This run uses the IHP SG13G2 PDK with a modified .lib file. The gates' delay, capacitance and power values were changed, so the results differ from those of the original IHP SG13G2. The other PDK files (.lef, .gds, wire RC) are unchanged.

===== src/rtl/adder_share_arbiter.sv =====
// Round-robin arbiter that time-shares one external combinational adder between
// the PC+4 requester (0) and the branch-target requester (1).
//
// state  | meaning
// IDLE   | no operation in progress, arbitrating req_in
// SETTLE | operands launched, counting down adder settle time
// DONE   | sum captured, one-cycle done pulse to the granted requester
module adder_share_arbiter #(
   parameter int WIDTH         = 32,
   parameter int SETTLE_CYCLES = 3
) (
   input  logic             clk_in,
   input  logic             rst_n_in,
   input  logic [1:0]       req_in,
   input  logic [WIDTH-1:0] a0_in,
   input  logic [WIDTH-1:0] b0_in,
   input  logic [WIDTH-1:0] a1_in,
   input  logic [WIDTH-1:0] b1_in,
   output logic [WIDTH-1:0] add_a_out,
   output logic [WIDTH-1:0] add_b_out,
   input  logic [WIDTH-1:0] add_result_in,
   output logic [1:0]       gnt_out,
   output logic [1:0]       done_out,
   output logic [WIDTH-1:0] result_out,
   output logic             busy_out
);

   localparam logic [1:0] ST_IDLE   = 2'd0;
   localparam logic [1:0] ST_SETTLE = 2'd1;
   localparam logic [1:0] ST_DONE   = 2'd2;

   // A zero settle time still needs one edge for the adder output to be sampled.
   localparam int SETTLE_EFF = (SETTLE_CYCLES < 1)  ? 1  :
                               (SETTLE_CYCLES > 15) ? 15 : SETTLE_CYCLES;
   localparam logic [3:0] CNT_LOAD = 4'(SETTLE_EFF - 1);

   logic [1:0]       state_q,  state_d;
   logic [3:0]       cnt_q,    cnt_d;
   logic             ptr_q,    ptr_d;
   logic [1:0]       gnt_q,    gnt_d;
   logic [1:0]       done_q,   done_d;
   logic [WIDTH-1:0] add_a_q,  add_a_d;
   logic [WIDTH-1:0] add_b_q,  add_b_d;
   logic [WIDTH-1:0] result_q, result_d;
   logic             winner;

   always_comb begin
      state_d  = state_q;
      cnt_d    = cnt_q;
      ptr_d    = ptr_q;
      gnt_d    = gnt_q;
      done_d   = done_q;
      add_a_d  = add_a_q;
      add_b_d  = add_b_q;
      result_d = result_q;
      winner   = (req_in == 2'b11) ? ptr_q : req_in[1];

      case (state_q)
         ST_IDLE: begin
            if (req_in != 2'b00) begin
               add_a_d = winner ? a1_in : a0_in;
               add_b_d = winner ? b1_in : b0_in;
               gnt_d   = winner ? 2'b10 : 2'b01;
               cnt_d   = CNT_LOAD;
               ptr_d   = ~winner;
               state_d = ST_SETTLE;
            end
         end
         ST_SETTLE: begin
            if (cnt_q != 4'd0) begin
               cnt_d = cnt_q - 4'd1;
            end else begin
               result_d = add_result_in;
               done_d   = gnt_q;
               state_d  = ST_DONE;
            end
         end
         ST_DONE: begin
            done_d  = 2'b00;
            gnt_d   = 2'b00;
            state_d = ST_IDLE;
         end
         default: begin
            done_d  = 2'b00;
            gnt_d   = 2'b00;
            state_d = ST_IDLE;
         end
      endcase
   end

   always_ff @(posedge clk_in or negedge rst_n_in) begin
      if (!rst_n_in) begin
         state_q  <= ST_IDLE;
         cnt_q    <= 4'd0;
         ptr_q    <= 1'b0;
         gnt_q    <= 2'b00;
         done_q   <= 2'b00;
         add_a_q  <= '0;
         add_b_q  <= '0;
         result_q <= '0;
      end else begin
         state_q  <= state_d;
         cnt_q    <= cnt_d;
         ptr_q    <= ptr_d;
         gnt_q    <= gnt_d;
         done_q   <= done_d;
         add_a_q  <= add_a_d;
         add_b_q  <= add_b_d;
         result_q <= result_d;
      end
   end

   assign add_a_out  = add_a_q;
   assign add_b_out  = add_b_q;
   assign gnt_out    = gnt_q;
   assign done_out   = done_q;
   assign result_out = result_q;
   assign busy_out   = (state_q == ST_SETTLE) || (state_q == ST_DONE);

endmodule


===== config.mk =====
export PLATFORM = ihp-sg13g2
export DESIGN_NAME = adder_share_arbiter
export DESIGN_NICKNAME = d
export VERILOG_FILES = /design/src/rtl/adder_share_arbiter.sv
export SDC_FILE = /design/constraint.sdc
export NUM_CORES = 1
export LEC_CHECK = 0
export BUFFER_PORTS_ARGS = -buffer_cell sg13g2_buf_4
export CORE_ASPECT_RATIO = 1.1
export CORE_UTILIZATION = 50
export DETAILED_ROUTE_END_ITERATION = 16
export LIB_FILES = /design/modified/sg13g2_stdcell_typ_1p20V_25C.lib
export PLACE_DENSITY_LB_ADDON = 0.08
export SLEW_MARGIN = 0
export SYNTH_ARGS = -nofsm -noshare
export SYNTH_HDL_FRONTEND = slang
export SYNTH_SLANG_ARGS = --single-unit

===== constraint.sdc =====
create_clock -name clk_in -period 1.8 [get_ports clk_in]
set_input_delay 0.18 -clock clk_in [delete_from_list [all_inputs] [get_ports clk_in]]
set_output_delay 0.18 -clock clk_in [all_outputs]
set_load 0.01 [all_outputs]

===== ihp-sg13g2_excerpts/config.mk =====
# From ihp-sg13g2/config.mk (excerpt)
# The design's config.mk overrides what is set with ?=.
export DONT_USE_CELLS += \
sg13g2_lgcp_1 \
sg13g2_sighold \
sg13g2_slgcp_1 \
sg13g2_dfrbp_2
export CORE_MARGIN ?= 17.5
export PLACE_DENSITY ?= 0.65
export MIN_ROUTING_LAYER    ?= Metal2
export MAX_ROUTING_LAYER    ?= Metal5

===== ihp-sg13g2_excerpts/tech.lef =====
# From ihp-sg13g2/lef/sg13g2_tech.lef (excerpt)
LAYER Metal1
  TYPE ROUTING ;
  DIRECTION HORIZONTAL ;
  PITCH 0.42 ;
  WIDTH 0.16 ;
END Metal1
LAYER Metal2
  TYPE ROUTING ;
  DIRECTION VERTICAL ;
  PITCH 0.48 ;
  WIDTH 0.20 ;
END Metal2
LAYER Metal3
  TYPE ROUTING ;
  DIRECTION HORIZONTAL ;
  PITCH 0.42 ;
  WIDTH 0.20 ;
END Metal3
LAYER Metal4
  TYPE ROUTING ;
  DIRECTION VERTICAL ;
  PITCH 0.48 ;
  WIDTH 0.20 ;
END Metal4
LAYER Metal5
  TYPE ROUTING ;
  DIRECTION HORIZONTAL ;
  PITCH 0.42 ;
  WIDTH 0.20 ;
END Metal5
# From ihp-sg13g2/lef/sg13g2_stdcell.lef (excerpt)
SITE CoreSite
  CLASS CORE ;
  SIZE 0.48 BY 3.78 ;
END CoreSite

===== ihp-sg13g2_excerpts/setRC.tcl =====
# From ihp-sg13g2/setRC.tcl (excerpt)
# Resistance in kohm and capacitance in pF, per um of wire. Final timing uses extracted values instead.
set_layer_rc -layer Metal2 -resistance 2.53519E-03 -capacitance 1.69121E-04
set_layer_rc -layer Metal3 -resistance 1.54329E-03 -capacitance 1.82832E-04
set_layer_rc -layer Metal4 -resistance 6.31424E-04 -capacitance 1.66454E-04
set_layer_rc -layer Metal5 -resistance 6.84051E-04 -capacitance 8.57431E-05
set_wire_rc -signal -resistance 2.07259E-03 -capacitance 1.73072E-04
set_wire_rc -clock -resistance 2.48603E-03 -capacitance 1.44812E-04

===== ihp-sg13g2_excerpts/modified/cells.lib =====
/* Modified .lib (not the original IHP SG13G2 values) */
/* An excerpt, not the whole library; the values are the modified ones that the flow read. It holds,
   for a selection of cell families, the type with the most instances after synthesis of the first
   run. Some cells of the worst setup path after layout of the first run are included. Some of that
   path's arcs have their delay table, with only the index points near the path's slews and loads.
   Where several tables fit an arc's edges, the slowest sets its delay; tables that set no delay on
   this path are left out. The other tables are samples, cut to their first index points. Everything
   else is left out. */
/* /design/modified/sg13g2_stdcell_typ_1p20V_25C.lib (modified) */
library (sg13g2_stdcell_typ_1p20V_25C) {
  delay_model : table_lookup;
  capacitive_load_unit (1,pf);
  leakage_power_unit : "1pW";
  time_unit : "1ns";
  voltage_unit : "1V";
  input_threshold_pct_fall : 50;
  input_threshold_pct_rise : 50;
  nom_voltage : 1.2;
  output_threshold_pct_fall : 50;
  output_threshold_pct_rise : 50;
  slew_lower_threshold_pct_fall : 20;
  slew_lower_threshold_pct_rise : 20;
  slew_upper_threshold_pct_fall : 80;
  slew_upper_threshold_pct_rise : 80;
  power_lut_template (POWER_7x7ds1) {
    variable_1 : input_transition_time;
    variable_2 : total_output_net_capacitance;
  }
  lu_table_template (TIMING_DELAY_7x7ds1) {
    variable_1 : input_net_transition;
    variable_2 : total_output_net_capacitance;
  }
  power_lut_template (passive_POWER_7x1ds1) {
    variable_1 : input_transition_time;
  }
  cell (sg13g2_a22oi_1) {
    area : 10.8486;
    cell_leakage_power : 179.136;
    pin (Y) {
      direction : "output";
      function : "!((A1*A2)+(B1*B2))";
      max_capacitance : 0.3;
      timing () {
        related_pin : "B1";
        timing_sense : negative_unate;
        timing_type : combinational;
        when : "(A1 * !A2)";
        cell_fall (TIMING_DELAY_7x7ds1) {
          index_1 ("0.0966, 0.174, 0.3294");
          index_2 ("0.001, 0.0234");
          values ( \
            "0.0527099, 0.137518", \
            "0.0654072, 0.163098", \
            "0.0825819, 0.205015" \
          );
        }
      }
      internal_power () {
        related_pin : "B2";
        rise_power (POWER_7x7ds1) {
          index_1 ("0.0186, 0.0966");
          index_2 ("0.001, 0.0234");
          values ( \
            "0.00197188, 0.00215808", \
            "0.00177009, 0.00198577" \
          );
        }
      }
    }
    pin (A1) {
      direction : "input";
      capacitance : 0.00294843;
    }
    pin (A2) {
      direction : "input";
      capacitance : 0.00294091;
    }
    pin (B1) {
      direction : "input";
      capacitance : 0.00288598;
    }
    pin (B2) {
      direction : "input";
      capacitance : 0.00286462;
    }
  }
  cell (sg13g2_and3_1) {
    area : 12.7008;
    cell_leakage_power : 161.328;
    pin (X) {
      direction : "output";
      function : "(A*B*C)";
      max_capacitance : 0.3;
      timing () {
        related_pin : "B";
        timing_sense : positive_unate;
        timing_type : combinational;
        cell_rise (TIMING_DELAY_7x7ds1) {
          index_1 ("0.0186, 0.0966, 0.174");
          index_2 ("0.001, 0.0234, 0.039");
          values ( \
            "0.114962, 0.202504, 0.253665", \
            "0.150546, 0.238924, 0.290129", \
            "0.176965, 0.267274, 0.318594" \
          );
        }
      }
    }
    pin (A) {
      direction : "input";
      capacitance : 0.00192715;
    }
    pin (B) {
      direction : "input";
      capacitance : 0.00191095;
    }
    pin (C) {
      direction : "input";
      capacitance : 0.00191708;
    }
  }
  cell (sg13g2_buf_1) {
    area : 7.2576;
    pin (X) {
      direction : "output";
      function : "A";
      max_capacitance : 0.3;
      timing () {
        related_pin : "A";
        timing_sense : positive_unate;
        timing_type : combinational;
        cell_rise (TIMING_DELAY_7x7ds1) {
          index_1 ("0.0966, 0.174, 0.3294");
          index_2 ("0.001, 0.0234, 0.039");
          values ( \
            "0.093761, 0.168628, 0.217949", \
            "0.11728, 0.19298, 0.242208", \
            "0.150186, 0.229056, 0.27819" \
          );
        }
      }
    }
    pin (A) {
      direction : "input";
      capacitance : 0.00187861;
    }
  }
  cell (sg13g2_buf_2) {
    area : 9.072;
    cell_leakage_power : 294.103;
    pin (X) {
      direction : "output";
      function : "A";
      max_capacitance : 0.6;
    }
    pin (A) {
      direction : "input";
      capacitance : 0.00217399;
    }
  }
  cell (sg13g2_dfrbpq_1) {
    area : 48.9888;
    cell_leakage_power : 980.191;
    pin (Q) {
      direction : "output";
      function : "IQ";
      max_capacitance : 0.3;
      timing () {
        related_pin : "CLK";
        timing_sense : non_unate;
        timing_type : rising_edge;
        cell_fall (TIMING_DELAY_7x7ds1) {
          index_1 ("0.0186, 0.0966");
          index_2 ("0.0234, 0.039");
          values ( \
            "0.276036, 0.321725", \
            "0.325846, 0.371716" \
          );
        }
      }
    }
    pin (CLK) {
      direction : "input";
      capacitance : 0.00249271;
      internal_power () {
        rise_power (passive_POWER_7x1ds1) {
          index_1 ("0.0186, 0.0966, 0.174");
          values ( \
            "0.00961072, 0.00927463, 0.0092976" \
          );
        }
      }
    }
    pin (D) {
      direction : "input";
      capacitance : 0.00127766;
    }
    pin (RESET_B) {
      direction : "input";
      capacitance : 0.00457799;
    }
    ff (IQ,IQN) {
      clear : "RESET_B'";
      clocked_on : "CLK";
      next_state : "D";
    }
  }
  cell (sg13g2_inv_1) {
    area : 5.4432;
    cell_leakage_power : 134.827;
    pin (Y) {
      direction : "output";
      function : "!(A)";
      max_capacitance : 0.3;
      timing () {
        related_pin : "A";
        timing_sense : negative_unate;
        timing_type : combinational;
        cell_rise (TIMING_DELAY_7x7ds1) {
          index_1 ("0.0186, 0.0966");
          index_2 ("0.001, 0.0234, 0.039");
          values ( \
            "0.0166574, 0.0687665, 0.103791", \
            "0.0322651, 0.103177, 0.139597" \
          );
        }
      }
    }
    pin (A) {
      direction : "input";
      capacitance : 0.00298215;
    }
  }
  cell (sg13g2_mux2_1) {
    area : 18.144;
    cell_leakage_power : 428.63;
    pin (X) {
      direction : "output";
      function : "(!S*A0)+(S*A1)";
      max_capacitance : 0.3;
      timing () {
        related_pin : "A0";
        timing_sense : positive_unate;
        timing_type : combinational;
        cell_rise (TIMING_DELAY_7x7ds1) {
          index_1 ("0.0186, 0.0966, 0.174");
          index_2 ("0.001, 0.0234, 0.039");
          values ( \
            "0.106535, 0.201764, 0.261622", \
            "0.154424, 0.250102, 0.31009", \
            "0.187012, 0.283894, 0.344075" \
          );
        }
      }
    }
    pin (A0) {
      direction : "input";
      capacitance : 0.00314202;
    }
    pin (A1) {
      direction : "input";
      capacitance : 0.00325961;
    }
    pin (S) {
      direction : "input";
      capacitance : 0.00570685;
    }
  }
  cell (sg13g2_nand3_1) {
    area : 9.072;
    cell_leakage_power : 97.647;
    pin (Y) {
      direction : "output";
      function : "!(A*B*C)";
      max_capacitance : 0.3;
      timing () {
        related_pin : "A";
        timing_sense : negative_unate;
        timing_type : combinational;
        cell_rise (TIMING_DELAY_7x7ds1) {
          index_1 ("0.0186, 0.0966");
          index_2 ("0.001, 0.0234");
          values ( \
            "0.0207511, 0.0724036", \
            "0.0399283, 0.107218" \
          );
        }
      }
    }
    pin (A) {
      direction : "input";
      capacitance : 0.00273578;
    }
    pin (B) {
      direction : "input";
      capacitance : 0.00285902;
    }
    pin (C) {
      direction : "input";
      capacitance : 0.00283021;
    }
  }
  cell (sg13g2_nor2_1) {
    area : 7.2576;
    pin (Y) {
      direction : "output";
      function : "!(A+B)";
      max_capacitance : 0.3;
      timing () {
        related_pin : "B";
        timing_sense : negative_unate;
        timing_type : combinational;
        cell_rise (TIMING_DELAY_7x7ds1) {
          index_1 ("0.0966, 0.174, 0.3294");
          index_2 ("0.001, 0.0234, 0.039");
          values ( \
            "0.067066, 0.233666, 0.337388", \
            "0.0812753, 0.271916, 0.377118", \
            "0.100667, 0.339096, 0.455175" \
          );
        }
      }
    }
    pin (A) {
      direction : "input";
      capacitance : 0.00310149;
    }
    pin (B) {
      direction : "input";
      capacitance : 0.00297744;
    }
  }
  cell (sg13g2_nor2b_1) {
    area : 9.072;
    cell_leakage_power : 157.612;
    pin (Y) {
      direction : "output";
      function : "!(A+!B_N)";
      max_capacitance : 0.3;
    }
    pin (A) {
      direction : "input";
      capacitance : 0.00298195;
    }
    pin (B_N) {
      direction : "input";
      capacitance : 0.00231125;
    }
  }
  cell (sg13g2_o21ai_1) {
    area : 9.072;
    cell_leakage_power : 224.153;
    pin (Y) {
      direction : "output";
      function : "!((A1+A2)*B1)";
      max_capacitance : 0.3;
      timing () {
        related_pin : "B1";
        timing_sense : negative_unate;
        timing_type : combinational;
        when : "(!A1 * A2)";
        cell_rise (TIMING_DELAY_7x7ds1) {
          index_1 ("0.0186, 0.0966, 0.174");
          index_2 ("0.001, 0.0234");
          values ( \
            "0.0377443, 0.149563", \
            "0.0719885, 0.212049", \
            "0.0900177, 0.264168" \
          );
        }
      }
      internal_power () {
        related_pin : "B1";
        rise_power (POWER_7x7ds1) {
          index_1 ("0.0186, 0.0966, 0.174");
          index_2 ("0.001, 0.0234");
          values ( \
            "0.00103568, 0.00134975", \
            "0.000941892, 0.00120541", \
            "0.00103257, 0.00111695" \
          );
        }
      }
    }
    pin (A1) {
      direction : "input";
      capacitance : 0.00316926;
    }
    pin (A2) {
      direction : "input";
      capacitance : 0.00314016;
    }
    pin (B1) {
      direction : "input";
      capacitance : 0.00301705;
    }
  }
  cell (sg13g2_or2_2) {
    area : 10.8864;
    cell_leakage_power : 213.511;
    pin (X) {
      direction : "output";
      function : "(A+B)";
      max_capacitance : 0.6;
      timing () {
        related_pin : "A";
        timing_sense : positive_unate;
        timing_type : combinational;
        cell_rise (TIMING_DELAY_7x7ds1) {
          index_1 ("0.0186, 0.0966");
          index_2 ("0.001, 0.0468, 0.078");
          values ( \
            "0.0958715, 0.198989, 0.261851", \
            "0.155696, 0.25992, 0.322757" \
          );
        }
      }
    }
    pin (A) {
      direction : "input";
      capacitance : 0.00250521;
    }
    pin (B) {
      direction : "input";
      capacitance : 0.0023293;
    }
  }
  cell (sg13g2_xor2_1) {
    area : 14.5152;
    cell_leakage_power : 349.304;
    pin (X) {
      direction : "output";
      function : "(A^B)";
      max_capacitance : 0.3;
      timing () {
        related_pin : "A";
        timing_sense : non_unate;
        timing_type : combinational;
        cell_rise (TIMING_DELAY_7x7ds1) {
          index_1 ("0.0186, 0.0966");
          index_2 ("0.001, 0.0234, 0.039");
          values ( \
            "0.0857403, 0.278374, 0.410308", \
            "0.127516, 0.3267, 0.459063" \
          );
        }
      }
    }
    pin (A) {
      direction : "input";
      capacitance : 0.00620489;
    }
    pin (B) {
      direction : "input";
      capacitance : 0.00554646;
    }
  }
}

Results with the modified .lib:
# [Use of the excerpt's cells after synthesis of the first run]
[synth_cell_usage] lib_cell="dfrbpq_1" count=107 total_area_um2=5241.8
[synth_cell_usage] lib_cell="o21ai_1" count=68 total_area_um2=616.9
[synth_cell_usage] lib_cell="a22oi_1" count=66 total_area_um2=716.0
[synth_cell_usage] lib_cell="inv_1" count=66 total_area_um2=359.3
[synth_cell_usage] lib_cell="mux2_1" count=29 total_area_um2=526.2
[synth_cell_usage] lib_cell="buf_2" count=20 total_area_um2=181.4
[synth_cell_usage] lib_cell="nand3_1" count=6 total_area_um2=54.4
[synth_cell_usage] lib_cell="nor2b_1" count=4 total_area_um2=36.3
[synth_cell_usage] lib_cell="nor2_1" count=3 total_area_um2=21.8
[synth_cell_usage] lib_cell="xor2_1" count=2 total_area_um2=29.0
[synth_cell_usage] lib_cell="and3_1" count=2 total_area_um2=25.4
[synth_cell_usage] lib_cell="or2_2" count=1 total_area_um2=10.9
[synth_cell_usage] lib_cell="buf_1" count=1 total_area_um2=7.3
[synth_cell_usage] lib_cell="types not in the excerpt (13)" count=28 total_area_um2=504.4
[synth_cell_usage] lib_cell="all cells" count=403 total_area_um2=8331.0

# [Worst setup path after layout of the first run, arc by arc]
# Loads are pin plus wire capacitance. Wire resistance can move a delay away from a plain table lookup.
[layout_launch] kind="flip-flop to flip-flop" launch_clock_arrival_ns=0.3531
[layout_arcs] lib_cell="dfrbpq_1" pins="CLK to Q" edges="rise to fall" wire_delay_in_ns=0.0000 input_slew_ns=0.0400 fanout=8 output_load_pF=0.0357 cell_delay_ns=0.3257
[layout_arcs] lib_cell="nor2_1" pins="B to Y" edges="fall to rise" wire_delay_in_ns=0.0002 input_slew_ns=0.1512 fanout=3 output_load_pF=0.0107 cell_delay_ns=0.1565
[layout_arcs] lib_cell="and3_1" pins="B to X" edges="rise to rise" wire_delay_in_ns=0.0001 input_slew_ns=0.1393 fanout=7 output_load_pF=0.0285 cell_delay_ns=0.2712
[layout_arcs] lib_cell="buf_1" pins="A to X" edges="rise to rise" wire_delay_in_ns=0.0002 input_slew_ns=0.1473 fanout=7 output_load_pF=0.0260 cell_delay_ns=0.1926
[layout_arcs] lib_cell="buf_1" pins="A to X" edges="rise to rise" wire_delay_in_ns=0.0005 input_slew_ns=0.1273 fanout=8 output_load_pF=0.0375 cell_delay_ns=0.2223
[layout_arcs] lib_cell="a22oi_1" pins="B1 to Y" edges="rise to fall" wire_delay_in_ns=0.0008 input_slew_ns=0.1788 fanout=1 output_load_pF=0.0069 cell_delay_ns=0.0919
[layout_arcs] lib_cell="o21ai_1" pins="B1 to Y" edges="fall to rise" wire_delay_in_ns=0.0001 input_slew_ns=0.0662 fanout=1 output_load_pF=0.0044 cell_delay_ns=0.0780
[layout_path_end] arrival_time_ns=1.6933 required_time_ns=1.9541 setup_slack_ns=0.2608

Results with the modified .lib:
==> results of run 1 <==
==> metrics by stage <==
stage	total power [mW]	area, sq um	hold slack [ps]
finish	8.64	12600	32.0
global route	9.13	12600	2.54
detailed placement	7.64	12200	396
CTS	8.72	12600	16.0
floorplan	6.00	8330	308
global placement	7.51	12200	374
==> synthesized netlist by cell type <==
library cell	instances	share of area (%)
nor2b_2	2	0.30
nor2b_1	4	0.44
and2_1	2	0.22
nand2_2	1	0.13
mux2_2	5	1.2
xor2_1	2	0.35
and3_1	2	0.30
buf_16	4	2.2
a21oi_1	1	0.11
inv_1	66	4.3
buf_1	1	0.087
nand2b_1	5	0.54
mux2_1	29	6.3
or2_2	1	0.13
nor3_1	1	0.11
nand2_1	2	0.17
a21o_1	1	0.15
nor2_1	3	0.26
nor3_2	1	0.20
o21ai_1	68	7.4
buf_2	20	2.2
buf_8	2	0.57
dfrbpq_1	107	63
buf_4	1	0.17
a22oi_1	66	8.6
nand3_1	6	0.65
==> logic make-up after synthesis <==
group,Yosys count
compound gates,136
flops,107
buf+inv,94
mux,34
simple gates,30
xor+xnor,2
==> what timing repair did <==
item	in CTS	in global routing
endpoints found under the hold margin	0	1
gates resized for setup	0	0
hold buffers	0	1
setup buffers	0	0
==> how the worst min path moves through the flow <==
| stage | startpoint | to | slack (ps) |
|---|---|---|---|
| 2_1_floorplan | rst_n_in | add_a_out[0] | 310 |
| 5_1_grt | b1_in[5] | add_b_out[5] | 3 |
| 3_5_place_dp | b1_in[23] | add_b_out[23] | 400 |
| 4_1_cts | b1_in[7] | add_b_out[7] | 20 |
| 6_report | b1_in[23] | add_b_out[23] | 30 |
| 3_3_place_gp | gnt_out[0] | gnt_out[0] | 370 |
==> worst max-delay path, cell delays in order, from the launching register on <==
cell and delay (ps):
dfrbpq_1 330, nor2_1 160, and3_1 270, buf_1 190
buf_1 220, a22oi_1 90, o21ai_1 80
==> state kept, by name, summed over array words and instances, names as in the netlist <==
name,count
state_q,2
add_b_out,32
cnt_q,4
result_out,32
done_out,2
gnt_out,2
add_a_out,32
ptr_q,1
==> layer usage <==
| layer | up-vias | wire (um) | part of all wire, % |
|---|---|---|---|
| Metal5 | - | 0 | 0 |
| Metal4 | 0 | 674 | 3.1 |
| Metal3 | 87 | 9240 | 42 |
| Metal2 | 1879 | 11900 | 55 |
| Metal1 | 2116 | - | - |
==> placed cells by master (no fill, tap or decap), drive strengths merged <==
cell / n
nor2b: 6
inv: 71
and2: 2
nor2: 3
and3: 2
o21ai: 68
buf: 340
or2: 1
mux2: 34
a21o: 1
nand2b: 5
nand3: 6
a21oi: 1
nor3: 2
xor2: 2
a22oi: 66
dfrbpq: 107
nand2: 3
dlygate4sd3: 1
==> where the power goes <==
group	switching, mW	internal (mW)	total (mW)
clock	0.496	0.567	1.06
combinational	1.44	1.52	2.95
sequential	0.443	4.18	4.62
==> area by class of cell <==
cell class,count,share of cell area (%)
Sequential cell,107,41.6
Timing Repair Buffer,324,34.0
Multi-Input combinational cell,202,18.3
Clock buffer,17,3.11
Inverter,66,2.85
Clock inverter,5,0.216
==> reports/qor.csv, run 1 <==
metric,value,unit
Worst R2R End,add_b_out[19],
chip height,170,um
f_max,650,MHz
peak supply drop,14.2,mV
clock skew,3.98,ps
Synth Cell Area,0.00833,sq mm
Final Util,77.8,%
Metal3 Track Usage GR,16.3,%
CP Class,flip-flop to flip-flop,
Compound-Gate Fraction of Synth Area,16.3,%
launching point of the worst reg2reg path,state_q[1],
P&R area growth vs syn,51.2,%
final cell count without fillers,721,
Yosys cell types,26,
setup_tns,0,ps
Tap Cells,0,
XOR/XNOR Fraction of Synth Area,0.348,%
Mean Syn Cell Area,20.7,sq um
global-route wire length before repair,32300,um
Slew HR,89.2,%
GPL Wtd Cong,0.609,
leakage,629,nW
drt drc,0,
PD cells,686,mW/mm^2
share of cells above drive strength 1,40.6,%
first-iteration detailed-routing DRC count,183,
hold-critical path depth,3,
CTS H-tree depth,4,
Fin. Hold Viols,0,
global route hottest layer,Metal2,
Clock Latency Late Sink,350,ps
Worst-path clk slew,40,ps
Metal4 Use GR,0.416,%
CTS max path bufs,2,
Overflow after GRT,0,
Setup crit end kind,flip-flop,
First-pass DRT Iterations,4,
DR WL/cell,30.3,um
mux share of post-synthesis cell area,7.51,%
yosys warns,1,
register area,0.00524,sq mm
reg2reg setup slack,260,ps
Final ANT Viol Nets,0,
initial antenna violation count,0,
grt Metal2 use,27.8,%
DP Worst Slack,290,ps
"Seq/Total Area, Yosys",62.9,%
Starting Density,51.5,%
Port Buffers,264,
total wire length,21900,um
Hold Crit Class,primary input to flip-flop,
Simple-Gate Fraction of Synth Area,3.46,%
CTS tree,built,
Synth Register Bits,107,
RSZ-0062 raised after global routing,false,
Slew @ Worst Pin,272,ps
failing checks,fanout limit,
I/O Pins,265,
Setup crit start kind,flip-flop,
final worst setup slack,261,ps
Critical Path End,add_b_out[19],
TritonCTS Sinks,107,
status,finished with violations,
CTS buffer count,17,
Slew Limit Fails,0,
CP arrival,1690,ps
largest net degree at the start of global routing,17,
Cells after Synth,403,
Placed Cells,698,
worst r2r path cells,6,
Worst Path Max Fanout,8,
root buffer cell,buf_4,
Die Wd,158,um
syn nets,567,
required time worst endpoint,1950,ps
full die area,0.0269,sq mm
max-fanout violation count,1,
worst setup path startpoint,state_q[1],
vias per cell,5.66,
area of the core,0.0162,sq mm
dpl hpwl,18800,um
multi-input logic area,0.00230,sq mm
fill cell count,631,
Max Cap Viol,0,
Final min period,1540,ps
vias in the first global route,4441,
GRT Total Usage,10.8,%
part of the cycle the worst path needs,85.5,%
nets,882,
largest family of logic cells by synthesized area,compound AO/OA/AOI/OAI gates,
via count,4082,
diodes inserted,0,
row cnt,35,
final number of setup-violating endpoints,0,
Power figures use the tool's default switching activity.
==> run 2: changes to the inputs <==
--- a/config.mk
+++ b/config.mk
@@ -5,9 +5,10 @@
 export SDC_FILE = /design/constraint.sdc
 export NUM_CORES = 1
 export LEC_CHECK = 0
+export ABC_AREA = 1
 export BUFFER_PORTS_ARGS = -buffer_cell sg13g2_buf_4
 export CORE_ASPECT_RATIO = 1.1
-export CORE_UTILIZATION = 50
+export CORE_UTILIZATION = 51
 export DETAILED_ROUTE_END_ITERATION = 16
 export LIB_FILES = /design/modified/sg13g2_stdcell_typ_1p20V_25C.lib
 export PLACE_DENSITY_LB_ADDON = 0.08
Results with the modified .lib:
==> run 2 against run 1 <==
Against the previous run:
- the flow still finishes with violations (fanout limit)
- non-clock buffer count increased by 135
- cell count rose by 38%
- sequential power grew 2%
- die area grew 2.3%
- via count grew 50%
- sequential share of layout area down 7.1 points
- largest cell class is now non-clock buffers
- largest power group unchanged
==> reports/qor.csv, run 2 <==
metric,value,unit,change
status,finished with violations,,
failing checks,fanout limit,,
final number of setup-violating endpoints,0,,unchanged
Setup crit end kind,flip-flop,,
Slew @ Worst Pin,291,ps,+19.1 ps
Tap Cells,0,,unchanged
Compound-Gate Fraction of Synth Area,0.705,%,-16 points
top-count cell post-synth,nand2_1,,
drt drc,0,,unchanged
Post-DP Area,0.0128,sq mm,+4.9%
Slew HR,88.4,%,-0.76 points
leakage,447,nW,-29%
nets,1157,,+31%
row cnt,35,,unchanged
Pwr Total,10.1,mW,+17%
Worst-path clk slew,40,ps,about the same
mux share of post-synthesis cell area,0,%,-7.5 points
initial antenna violation count,0,,unchanged
syn nets,710,,+25%
via count,6110,,+50%
DR WL/cell,33.9,um,+12%
XOR/XNOR Fraction of Synth Area,0,%,-0.35 points
Final ANT Viol Nets,0,,unchanged
Final min period,1760,ps,+225 ps
Yosys top cell by area,dfrbpq_1,,
first-iteration detailed-routing DRC count,658,,+260%
most frequent cells in the layout,"275 x nand2_1, 265 x buf_4, 120 x dlygate4sd3_1, 107 x dfrbpq_1, 106 x nand3_1",,
area of the core,0.0164,sq mm,+1.6%
WP buf/inv,4,,+2
Mean Syn Cell Area,16.0,sq um,-22%
CTS max path bufs,2,,unchanged
share of cells above drive strength 1,29.2,%,-11 points
clock skew,7.23,ps,+3.25 ps
P&R area growth vs syn,73.4,%,
post-route cell area,0.0152,sq mm,+20%
hold-critical path depth,3,,unchanged
Placed Cells,850,,+22%
required time worst endpoint,2010,ps,+60 ps
Synth Cell Area,0.00875,sq mm,+5.0%
chip height,172,um,+1.2%
Max Cap Viol,0,,unchanged
Crit path max-delay family,buffers and inverters,,
Fin. Hold Viols,0,,unchanged
Setup crit start kind,flip-flop,,
final worst setup slack,35.4,ps,-225 ps
Cells after Synth,546,,+35%
root buffer cell,buf_4,,
max-fanout violation count,1,,unchanged
global-route wire length before repair,44100,um,+37%
largest net degree at the start of global routing,17,,unchanged
Starting Density,53.2,%,+1.8 points
Hold Crit Class,primary input to flip-flop,,
setup_tns,0,ps,unchanged
CTS buffer count,17,,unchanged
worst r2r path cells,8,,+2
dpl hpwl,20000,um,+6.5%
"Critical Path, Cell by Cell",nor2_2 -> nand2_1 -> inv_1 -> buf_1 -> buf_1 -> nand2_1 -> nand3_1 -> dlygate4sd3_1,,
PD cells,664,mW/mm^2,-3.1%
First-pass DRT Iterations,5,,+1
Slew Limit Fails,0,,unchanged
total wire length,33800,um,+55%
final cell count without fillers,996,,+38%
critical path's largest stage delay,410,ps,+80 ps
Synth Register Bits,107,,unchanged
critical path depth,8,,+2
GRT Total Usage,14.6,%,+3.8 points
yosys warns,1,,unchanged
Worst Path Max Fanout,7,,-1
Die Wd,160,um,+1.1%
DP Worst Slack,485,ps,+195 ps
"most common cell after layout, fill and taps aside",nand2_1,,
vias in the first global route,5601,,+26%
multi-input logic area,0.00308,sq mm,+34%
part of the cycle the worst path needs,98.0,%,+13 points
CTS tree,built,,
Overflow after GRT,0,,unchanged
I/O Pins,265,,unchanged
register area,0.00524,sq mm,unchanged
largest family of logic cells by synthesized area,simple AND/OR/NAND/NOR gates,,
diodes inserted,0,,unchanged
CP max stage cell,dlygate4sd3_1,,
"Seq/Total Area, Yosys",59.9,%,-3.0 points
GPL Wtd Cong,0.599,,-1.6%
CP arrival,1970,ps,+280 ps
fill cell count,376,,-40%
"top cells by area, synth","dfrbpq_1 60%, nand2_1 23%, nand3_1 11%",,
peak supply drop,11.7,mV,-17%
Clock Latency Late Sink,360,ps,about the same
CP Class,flip-flop to flip-flop,,
top_reg_cell synth,dfrbpq_1,,
Yosys cell types,15,,-42%
most instantiated cells after synthesis,"275 x nand2_1, 107 x dfrbpq_1, 106 x nand3_1",,
vias per cell,6.13,,+8.4%
Port Buffers,264,,unchanged
TritonCTS Sinks,107,,unchanged
CTS H-tree depth,4,,unchanged
Synth top area share,59.9,%,-3.0 points
Simple-Gate Fraction of Synth Area,34.5,%,+31 points
f_max,567,MHz,-13%
full die area,0.0276,sq mm,+2.3%
[run 2: power by group]
part | switching, mW | internal [mW]
Sequential | 0.506 | 4.21
Clock | 0.562 | 0.568
Combinational | 2.14 | 2.09
Total | 3.20 | 6.88
[run 2: kinds of logic (layout without fill, tap and decap cells)]
logic type / Yosys count / in the layout
AND/OR/NAND/NOR: 387 / 387
buffers and inverters: 46 / 496
AO/OA/AOI/OAI: 6 / 6
flip-flops: 107 / 107
[run 2: layout make-up]
type | count | area share (%)
clock buffers | 17 | 2.58
clock inverters | 5 | 0.179
inverters | 15 | 0.574
multi-input cells | 393 | 20.3
flip-flops and latches | 107 | 34.5
repair buffers | 459 | 41.8
[run 2: metal layers]
layer / global-route usage [%] / wire, um
Metal3: 18.4 / 12300
Metal5: 0 / 36
Metal2: 42.4 / 17900
Metal4: 1.30 / 3470
[run 2: worst reg2reg max path, delay by kind of cell (launching register included)]
family,cells,stage delay [ps]
flip-flops,1,290
AND/OR/NAND/NOR,4,350
buffers and inverters,4,970
[run 2: final timing paths]
kind / from / end / slack, ps
worst min register to register: ptr_q / ptr_q / 350
min in group asynchronous: rst_n_in / add_a_out[23] / 70
worst max register to register: state_q[0] / add_b_out[8] / 40
max in group asynchronous: rst_n_in / result_out[25] / 1020
worst max-delay path: state_q[0] / add_b_out[8] / 40
worst min-delay path: b1_in[21] / add_b_out[21] / 20
[run 2: repair_timing]
item | in CTS | in global routing
endpoints found under the hold margin | 71 | 18
resized for setup | 0 | 2
hold buffers | 97 | 23
setup buffers | 0 | 4
setup endpoints to repair | 0 | 5
[run 2: per-stage QoR]
stage | utilization (%) | hold slack [ps]
finish | 92.3 | 18.8
CTS | 89.8 | 0.343
detailed placement | 77.6 | 333
global placement | 77.6 | 329
global route | 92.3 | -6.84
floorplan | - | 275
==> run 3: changes to the inputs <==
--- a/config.mk
+++ b/config.mk
@@ -8,7 +8,7 @@
 export ABC_AREA = 1
 export BUFFER_PORTS_ARGS = -buffer_cell sg13g2_buf_4
 export CORE_ASPECT_RATIO = 1.1
-export CORE_UTILIZATION = 51
+export CORE_UTILIZATION = 43
 export DETAILED_ROUTE_END_ITERATION = 16
 export LIB_FILES = /design/modified/sg13g2_stdcell_typ_1p20V_25C.lib
 export PLACE_DENSITY_LB_ADDON = 0.08
==> constraint.sdc (replaced) <==
create_clock -name clk_in -period 1.5 [get_ports clk_in]
set_input_delay 0.15 -clock clk_in [delete_from_list [all_inputs] [get_ports clk_in]]
set_output_delay 0.15 -clock clk_in [all_outputs]
set_load 0.01 [all_outputs]
Results with the modified .lib:
==> run 3 against run 2 <==
Against the previous run:
- the run still ends with fanout limit unresolved
- design area fell by 4.3%
- critical path type unchanged
- total power is 16% higher
- setup slack better by 220 ps
- die area grew 15%
==> reports/qor.csv, run 3 (synthesized netlist as in run 2, its figures left out) <==
metric,value,unit,change
status,finished with violations,,
failing checks,fanout limit,,
Slew HR,89.8,%,+1.4 points
drt drc,0,,unchanged
max-fanout violation count,1,,unchanged
PD cells,803,mW/mm^2,+21%
Die Wd,171,um,+7.0%
setup_tns,0,ps,unchanged
full die area,0.0316,sq mm,+15%
nets,1096,,-5.3%
Worst-path clk slew,30,ps,about the same
area of the core,0.0200,sq mm,+21%
DP Worst Slack,265,ps,-220 ps
f_max,804,MHz,+42%
first-iteration detailed-routing DRC count,307,,-53%
total wire length,25000,um,-26%
I/O Pins,265,,unchanged
Placed Cells,855,,+0.59%
Metal2 WL,13600,um,-24%
global-route wire length before repair,37400,um,-15%
CP arrival,1410,ps,-560 ps
via count,4908,,-20%
Setup crit end kind,flip-flop,,
fill cell count,849,,+130%
DR WL/cell,26.7,um,-21%
Hold Crit Class,primary input to flip-flop,,
CTS buffer count,17,,unchanged
GPL Wtd Cong,0.610,,+1.9%
CTS max path bufs,2,,unchanged
part of the cycle the worst path needs,83.0,%,-15 points
Highest Signal Layer,Metal4,,
vias in the first global route,5306,,-5.3%
Slew Limit Fails,0,,unchanged
clock skew,4.13,ps,-3.10 ps
diodes inserted,0,,unchanged
"most common cell after layout, fill and taps aside",nand2_1,,
initial antenna violation count,0,,unchanged
Final min period,1240,ps,-520 ps
Tap Cells,0,,unchanged
leakage,858,nW,+92%
worst r2r path cells,8,,unchanged
TritonCTS Sinks,107,,unchanged
RSZ-0062 raised after global routing,false,,
Overflow after GRT,0,,unchanged
post-CTS resize count,0,,unchanged
Final Util,72.8,%,-19 points
peak supply drop,13.4,mV,+14%
largest net degree at the start of global routing,17,,unchanged
final number of setup-violating endpoints,0,,unchanged
dpl hpwl,20100,um,+0.40%
final cell count without fillers,935,,-6.1%
Final ANT Viol Nets,0,,unchanged
root buffer cell,buf_8,,
Starting Density,43.9,%,-9.4 points
Worst R2R End,result_out[4],,
Hold WS,13.4,ps,-5.49 ps
CTS H-tree depth,4,,unchanged
Fin. Hold Viols,0,,unchanged
DR WL Metal4,738,um,-79%
Worst Path Max Fanout,8,,+1
final worst setup slack,256,ps,+220 ps
CTS tree,built,,
GRT Total Usage,10.7,%,-3.9 points
CP Class,flip-flop to flip-flop,,
vias per cell,5.25,,-14%
worst setup path startpoint,state_q[1],,
share of cells above drive strength 1,30.8,%,+1.6 points
Port Buffers,264,,unchanged
reg2reg setup slack,260,ps,+220 ps
required time worst endpoint,1670,ps,-340 ps
chip height,185,um,+7.1%
Max Cap Viol,0,,unchanged
Slew @ Worst Pin,256,ps,-35.0 ps
P&R area growth vs syn,65.9,%,
most frequent cells in the layout,"275 x nand2_1, 264 x buf_4, 107 x dfrbpq_1, 106 x nand3_1, 72 x buf_1",,
First-pass DRT Iterations,4,,-1
row cnt,39,,+11%
Critical Path End,result_out[4],,
Metal3 routed WL,10600,um,-14%
Clock Latency Late Sink,310,ps,-50 ps
Setup crit start kind,flip-flop,,
launching point of the worst reg2reg path,state_q[1],,
[run 3: what timing repair did]
action	in CTS	in global routing
setup buffers	0	0
hold endpoints to repair	50	6
hold buffers	50	8
[run 3: cell type report]
| type | count | area (sq um) | share of cell area [%] |
|---|---|---|---|
| clock buffer | 17 | 749 | 5.16 |
| clock inverter | 5 | 27.2 | 0.187 |
| inverter | 15 | 87.1 | 0.600 |
| multi-input combinational | 393 | 3080 | 21.2 |
| sequential | 107 | 5240 | 36.1 |
| timing repair buffer | 398 | 5340 | 36.8 |
[run 3: worst min path at each step]
stage	from	cells past startpoint	end	slack, ps
3_3_place_gp	add_result_in[9]	3	result_out[9]	320
5_1_grt	add_result_in[0]	3	result_out[0]	-0.4
4_1_cts	b0_in[21]	3	add_b_out[21]	0.2
6_report	add_result_in[0]	3	result_out[0]	10
2_1_floorplan	add_result_in[0]	2	result_out[0]	240
3_5_place_dp	add_result_in[16]	3	result_out[16]	320
[run 3: critical path, cell delays in order, from the launching register on]
cell and delay (ps):
dfrbpq_1 270, inv_1 90, nand2_1 80, inv_1 60, nand3_1 140, buf_1 190, buf_1 190, nand2_1 50
nand2_1 40
[run 3: stage by stage]
step                      total power, mW  area (sq um)
after floorplan                      7.30          8750
after global placement               9.44         12800
after detailed placement             9.57         12800
after CTS                            11.8         14400
after global routing                 12.4         14500
final                                11.7         14500
[run 3: where the power goes]
group          switching (mW)  internal [mW]
Clock                   0.727           1.34
Sequential              0.497           5.07
Combinational            2.03           1.99
[run 3: metal layers]
layer / GRT usage, % / vias to the layer above
Metal5: 0 / -
Metal4: 0.272 / 0
Metal3: 16.2 / 97
Metal2: 27.5 / 2194
Metal1: - / 2617
